`config.mk`:
```
export PLATFORM = ihp-sg13g2
export DESIGN_NAME = prng_stream
export DESIGN_NICKNAME = d
export VERILOG_FILES = /design/src/rtl/prng_stream.sv
export SDC_FILE = /design/constraint.sdc
export NUM_CORES = 2
export LEC_CHECK = 0
export ABC_AREA = 0
export BUFFER_PORTS_ARGS = -buffer_cell sg13g2_buf_4
export CAP_MARGIN = 40
export CORE_MARGIN = 25
export CORE_UTILIZATION = 31
export DETAILED_ROUTE_END_ITERATION = 16
export PLACE_DENSITY = 0.54
export SLEW_MARGIN = 15
export SYNTH_ARGS = -nofsm -noshare
export SYNTH_HDL_FRONTEND = slang
export SYNTH_SLANG_ARGS = --single-unit
```
`constraint.sdc`:
```
create_clock -name clk -period 6.35 [get_ports clk]
set_input_delay 0.9525 -clock clk [delete_from_list [all_inputs] [get_ports clk]]
set_output_delay 0.9525 -clock clk [all_outputs]
set_load 0.005 [all_outputs]
```
`src/rtl/prng_stream.sv`:
```
// Multi-channel PRNG word source: each channel runs an LCG or xorshift generator,
// and the word set is presented through a one-deep valid/ready output register.

module prng_lane #(
    parameter int DATA_WIDTH = 32
) (
    input  logic [DATA_WIDTH-1:0] state,
    input  logic                  mode,
    output logic [DATA_WIDTH-1:0] nxt
);
    localparam logic [DATA_WIDTH-1:0] LCG_MUL = DATA_WIDTH'(64'd1103515245);
    localparam logic [DATA_WIDTH-1:0] LCG_INC = DATA_WIDTH'(64'd12345);

    logic [DATA_WIDTH-1:0] lcg;
    logic [DATA_WIDTH-1:0] x1, x2, x3;

    always_comb begin
        lcg = state * LCG_MUL + LCG_INC;
        x1  = state ^ (state << 13);
        x2  = x1 ^ (x1 >> 17);
        x3  = x2 ^ (x2 << 5);
        // xorshift has a fixed point at zero; fall back to LCG to escape it
        nxt = (mode && (state != '0)) ? x3 : lcg;
    end
endmodule

module prng_stream #(
    parameter int          DATA_WIDTH = 32,
    parameter int          NUM_CH     = 4,
    parameter int unsigned SEED       = 123456
) (
    input  logic                         clk,
    input  logic                         rst_n,
    input  logic                         enable,
    input  logic                         mode,
    input  logic                         seed_load,
    input  logic [DATA_WIDTH-1:0]        seed_in,
    output logic [NUM_CH*DATA_WIDTH-1:0] out_data,
    output logic                         out_valid,
    input  logic                         out_ready,
    output logic [31:0]                  gen_count
);
    typedef enum logic {EMPTY, FULL} fsm_t;

    fsm_t cur, nxt_st;
    logic [NUM_CH-1:0][DATA_WIDTH-1:0] st_q, st_nxt, data_q;
    logic [31:0] gen_cnt;
    logic        advance, accept;

    for (genvar k = 0; k < NUM_CH; k++) begin : g_lane
        prng_lane #(.DATA_WIDTH(DATA_WIDTH)) u_lane (
            .state (st_q[k]),
            .mode  (mode),
            .nxt   (st_nxt[k])
        );
    end

    always_comb begin
        nxt_st  = cur;
        advance = 1'b0;
        accept  = 1'b0;
        if (seed_load) begin
            nxt_st = EMPTY;
        end else begin
            case (cur)
                EMPTY: begin
                    if (enable) begin
                        advance = 1'b1;
                        nxt_st  = FULL;
                    end
                end
                FULL: begin
                    if (out_ready) begin
                        accept = 1'b1;
                        if (enable) advance = 1'b1;
                        else        nxt_st  = EMPTY;
                    end
                end
                default: nxt_st = EMPTY;
            endcase
        end
    end

    always_ff @(posedge clk or negedge rst_n) begin
        if (!rst_n) begin
            cur     <= EMPTY;
            gen_cnt <= '0;
            data_q  <= '0;
            for (int k = 0; k < NUM_CH; k++)
                st_q[k] <= DATA_WIDTH'(SEED) + DATA_WIDTH'(k);
        end else begin
            cur <= nxt_st;
            if (seed_load) begin
                // held word is dropped by clearing valid; data register keeps stale bits
                gen_cnt <= '0;
                for (int k = 0; k < NUM_CH; k++)
                    st_q[k] <= seed_in + DATA_WIDTH'(k);
            end else begin
                if (accept) gen_cnt <= gen_cnt + 32'd1;
                if (advance) begin
                    st_q   <= st_nxt;
                    data_q <= st_nxt;
                end
            end
        end
    end

    assign out_data  = data_q;
    assign out_valid = (cur == FULL);
    assign gen_count = gen_cnt;
endmodule

```
# Yosys cells after proc, flatten, opt, wreduce, memory -nomap -nowiden
# Index checks and enable logic that the tools add are counted.
[op_classes]
eq_ne = 0
muxes = 18
n_div = 0
shift = 0
magnitude_cmp = 0
mul = 4
n_addsub = 8
bitwise_logic = 14
reduce_logical = 11
[ops]
columns = ["op", "n"]
rows = [
  ["128-bit two-way mux", 2],
  ["32-bit XOR", 8],
  ["32-bit two-way mux", 6],
  ["32-bit by 14-bit adder with 32-bit output (second input constant)", 4],
  ["32-bit by 31-bit multiplier with 32-bit output (second input constant)", 4],
  ["32-bit nonzero test", 4],
  ["32-bit by 15-bit XOR with 32-bit output", 4],
  ["32-bit by 1-bit adder with 32-bit output (second input constant)", 2],
  ["32-bit by 2-bit adder with 32-bit output (second input constant)", 2],
  ["1-bit two-way mux", 8],
  ["1-bit logical AND", 4],
  ["1-bit one-hot mux with 2 select lines", 2],
  ["2-bit nonzero test", 2],
  ["1-bit inverter", 2],
  ["2-bit AND reduction", 1],
]
[word_totals]
ramBits = 0
input_bits = 38
word_cells = 65
memories = 0
romBits = 0
latch_bits = 0
regBits = 289

# Depth between registers and ports, before layout
[depth]
ltp_word = 6
depth_mapped = 38
ltp_nobuf = 26

# By module
# From an unflattened synthesis, not the netlist that was laid out.
[hier_totals]
hier_cells = 11240
area_unflattened_um2 = 128188.3
[modules_own_cells]
columns = ["module", "area_per_inst_um2", "cells_per_inst", "instances"]
rows = [
  ["prng_lane", 25522.5, 2474, 4],
  ["prng_stream", 26098.3, 1344, 1],
]

# Worst setup path before layout
# No wires, ideal clock.
[synth_path]
path_type = "input to register"
start = "in out_ready"
end = "reg gen_cnt[31], in the netlist gen_count[31]"
slack_ps = 2006
t_required_ps = 6228
arrival_ps = 4221
path_stages = 32
setup_time_ps = 122
n_path_buf = 9
path_cell_list = "buf_1 > nand4_1 > nor2_1 > and2_1 > buf_1 > nand3_1 > nor2_1 > and3_1 > buf_1 > nand3_1 > nor2_1 > and2_1 > and2_1 > buf_1 > and3_1 > and2_1 > buf_1 > and3_1 > and2_1 > buf_1 > and3_1 > and2_1 > buf_1 > and3_1 > and2_1 > buf_1 > and3_1 > and2_1 > buf_1 > nand3_1 > xor2_1 > nor2_1"
[synth_between]
elab_chain_len = 4
[synth_lines]
columns = ["element", "line", "rtl"]
rows = [
  ["start: declaration", "40", "input logic out_ready,"],
  ["1-bit two-way mux", "73", "if (out_ready) begin"],
  ["1-bit two-way mux", "65", "case (cur)"],
  ["1-bit two-way mux", "62", "if (seed_load) begin"],
  ["2-bit nonzero test (no source line)", "-", ""],
  ["end signal: assignment", "99", "if (accept) gen_cnt <= gen_cnt + 32'd1;"],
  ["end: declaration", "47", "logic [31:0] gen_cnt;"],
]
# Every way passes these cells.
# A chain may end at the register's enable or synchronous reset.

# Final worst setup path
[layout_path]
start = "reg st_q[35] in the netlist's numbering"
end = "reg data_q, in the netlist out_data[62]"
[layout_between]
elab_chain_len = 3
word_cells_on_any_way = 5
cone_classes = "add/sub (1); mul (1); mux (1); reduce/logical (2)"
[layout_lines]
columns = ["element", "line", "rtl"]
rows = [
  ["start: declaration", "46", "logic [NUM_CH-1:0][DATA_WIDTH-1:0] st_q, st_nxt, data_q;"],
  ["start signal: indexed assignment", "90", "st_q[k] <= DATA_WIDTH'(SEED) + DATA_WIDTH'(k);"],
  ["start signal: indexed assignment", "97", "st_q[k] <= seed_in + DATA_WIDTH'(k);"],
  ["start signal: assignment", "101", "st_q <= st_nxt;"],
  ["32-bit by 31-bit multiplier with 32-bit output or 32-bit nonzero test (tied branches)", "18, 23", ""],
  ["32-bit by 14-bit adder with 32-bit output or 1-bit logical AND (tied branches)", "18, 23", ""],
  ["32-bit two-way mux (*)", "23", "nxt = (mode && (state != '0)) ? x3 : lcg;"],
  ["end signal: assignment", "102", "data_q <= st_nxt;"],
  ["end: declaration", "46", ""],
]
# Mark *: on every way between the ends. The rest lies on a longest branch, timed or not.

==> results.ini <==
[clock_network]
cts_buffer_depth=3
cts_made_buffers=48
cts.sinks=289
ctsHoldBuffers=0
cts-htree-levels=3
path_clk_slew_ps=30
cts_tree=done
postCtsSetupBuffers=0
clkLatencyLatePin_ps=340
cts_root_buffer=buf_16
post_cts_resized=0

[logic_synthesis]
syn_inst=11700
yosysWarnings=1
ys_seq_area_frac=0.109
synth_flop_cell=dfrbpq_1
synth_area_mm2=0.130
netlist.area_leader.share=0.198
ys_seq_elements=289
synth_cell_types=41
yosys.area.top_type=xnor2_1
synth_area_leaders=xnor2_1, dfrbpq_1, o21ai_1
synth_nets=11700
syn_area_per_cell_um2=11.2
yosysMostFrequentCell=xnor2_1
synth_common_cells=xnor2_1, o21ai_1, nand2_1

[floorplan]
die-area_mm2=0.487
initial_core_util=0.311
core_area_mm2=0.418
fp.dieH_um=698
die_w_um=698
rows=171
pin_count=199
tap_cells=0

[final_layout]
nFillCells=29300
stdcell_area_mm2=0.127
drive_gt1_frac=0.0284
syn2layout_area_growth_pct=-2.19
layout.cells.non_filler=11300
nets=11300

[sta]
setup_viol=0
tns_ps=0
fin_crit_sh=0.868
worst_pin_slew_ps=762
finalMaxSlewViolations=0
skew_ps=24.4
relSlewSlack=0.696
min_period_ps=5510
clock.fmax_mhz=181
rsz0062_at_grt=no
drv_fanout=0
hold_viol=0

[grt]
grt_max_degree=9
gr-usage-all-layers=0.103
antenna_found_initial=8
grt-ovfl-total=0
grt_pass1_wl_mm=573
grt_pass1_vias=73200

[critical_path]
critPathMaxFanout=8
critPathSlowestCell=a221oi_1
crit_required_ps=6550
critPathKind=reg -> reg
cpMostUsedCell=o21ai_1
cp-start-kind=register
critPathArrivalTime_ps=5710
worstSetupEndpointType=register
cpPeakStageDelay_ps=470

[drt]
wl_per_cell_um=35.9
drc=0
vias=78200
drt_wl_total_mm=406
drt_pre_antenna_iters=8
avgViaCountPerCell=6.92
postRouteAntennaNets=0
first_iter_violations=6602

[place]
post-place-cells=11200
place_area_mm2=0.125
io_buffer_count=198
hpwl_mm=344
gp_congestion=0.572

[hold_path]
min_path_type=reg -> reg

[run]
cap_violations=0

[run_status]
status=completed

==> through the flow <==
step           worst slack, ps  hold WS [ps]   util
6_report                   835           283  0.304
5_1_grt                    395           296  0.304
4_1_cts                    935           286  0.304
3_5_place_dp               988           279  0.299
3_3_place_gp              1010           275  0.299
2_1_floorplan             2010           270      -
==> flip-flops by register name, indices dropped and copies added, names as in the netlist <==
name,cells
out_data,128
st_q,128
gen_count,32
out_valid,1
==> placed cells by master, fill, tap and decap left out, types with 10 or more instances in the layout <==
master and n:
a21o_1 241, a21oi_1 841, a21oi_2 15, a221oi_1 156
a22oi_1 323, and2_1 255, and3_1 64, and4_1 12
buf_1 909, buf_16 52, buf_2 11, buf_4 198
dfrbpq_1 289, inv_1 285, inv_2 13, mux2_1 164
nand2_1 1277, nand2b_1 305, nand3_1 302, nand3b_1 48
nand4_1 94, nor2_1 1115, nor2_2 10, nor2b_1 281
nor3_1 203, nor4_1 52, o21ai_1 1319, or2_1 127
or3_1 61, xnor2_1 1775, xor2_1 459
==> worst paths after layout <==
| path | start | to | slack, ps | depth (start not counted) |
|---|---|---|---|---|
| max | st_q[35] | out_data[62] | 840 | 29 |
| min | out_data[39] | out_data[39] | 280 | 2 |
| max reg2reg | st_q[35] | out_data[62] | 840 | 29 |
| min reg2reg | out_data[39] | out_data[39] | 280 | 2 |
| max in group asynchronous | rst_n | out_data[1] | 3920 | 8 |
| min in group asynchronous | rst_n | st_q[98] | 890 | 1 |
==> final cells by class <==
class / instances / area, um^2 / share of cell area
antenna: 6 / 32.7 / 0.000257
clock buffer: 54 / 2410 / 0.0189
clock inverter: 1 / 7.26 / 0.0000570
inverter: 297 / 1640 / 0.0129
multi-input combinational: 9532 / 99500 / 0.782
sequential: 289 / 14200 / 0.111
timing repair buffer: 1118 / 9570 / 0.0752
==> logic make-up (layout without fill, tap and decap cells) <==
logic type             after synthesis  count (layout)  synth area share
flip-flops                         289             289             0.109
AND/OR/NAND/NOR                   4233            4233             0.271
buffers and inverters             1849            1470             0.127
AO/OA/AOI/OAI                     2896            2896             0.220
XOR/XNOR                          2234            2234             0.249
multiplexers                       169             169            0.0243
other                                0               6                 0
==> per-layer routing <==
metal   global-route usage  share of wire  vias to the layer above  wire length (um)
Metal1                   -              -                    37700                 -
Metal2               0.229           0.44                    36700            178000
Metal3               0.174           0.46                     3545            187000
Metal4              0.0108          0.087                      200             35300
Metal5             0.00347          0.011                        -              4660
==> worst max-delay path, delay by kind of cell (launching register included) <==
family	cells	cell delay, ps
compound gates	13	2840
buf+inv	4	580
xor+xnor	2	280
flops	1	270
simple gates	10	1420
Power is not shown: default switching activity piles up to over one toggle a cycle in this logic, so the estimate is an artifact.
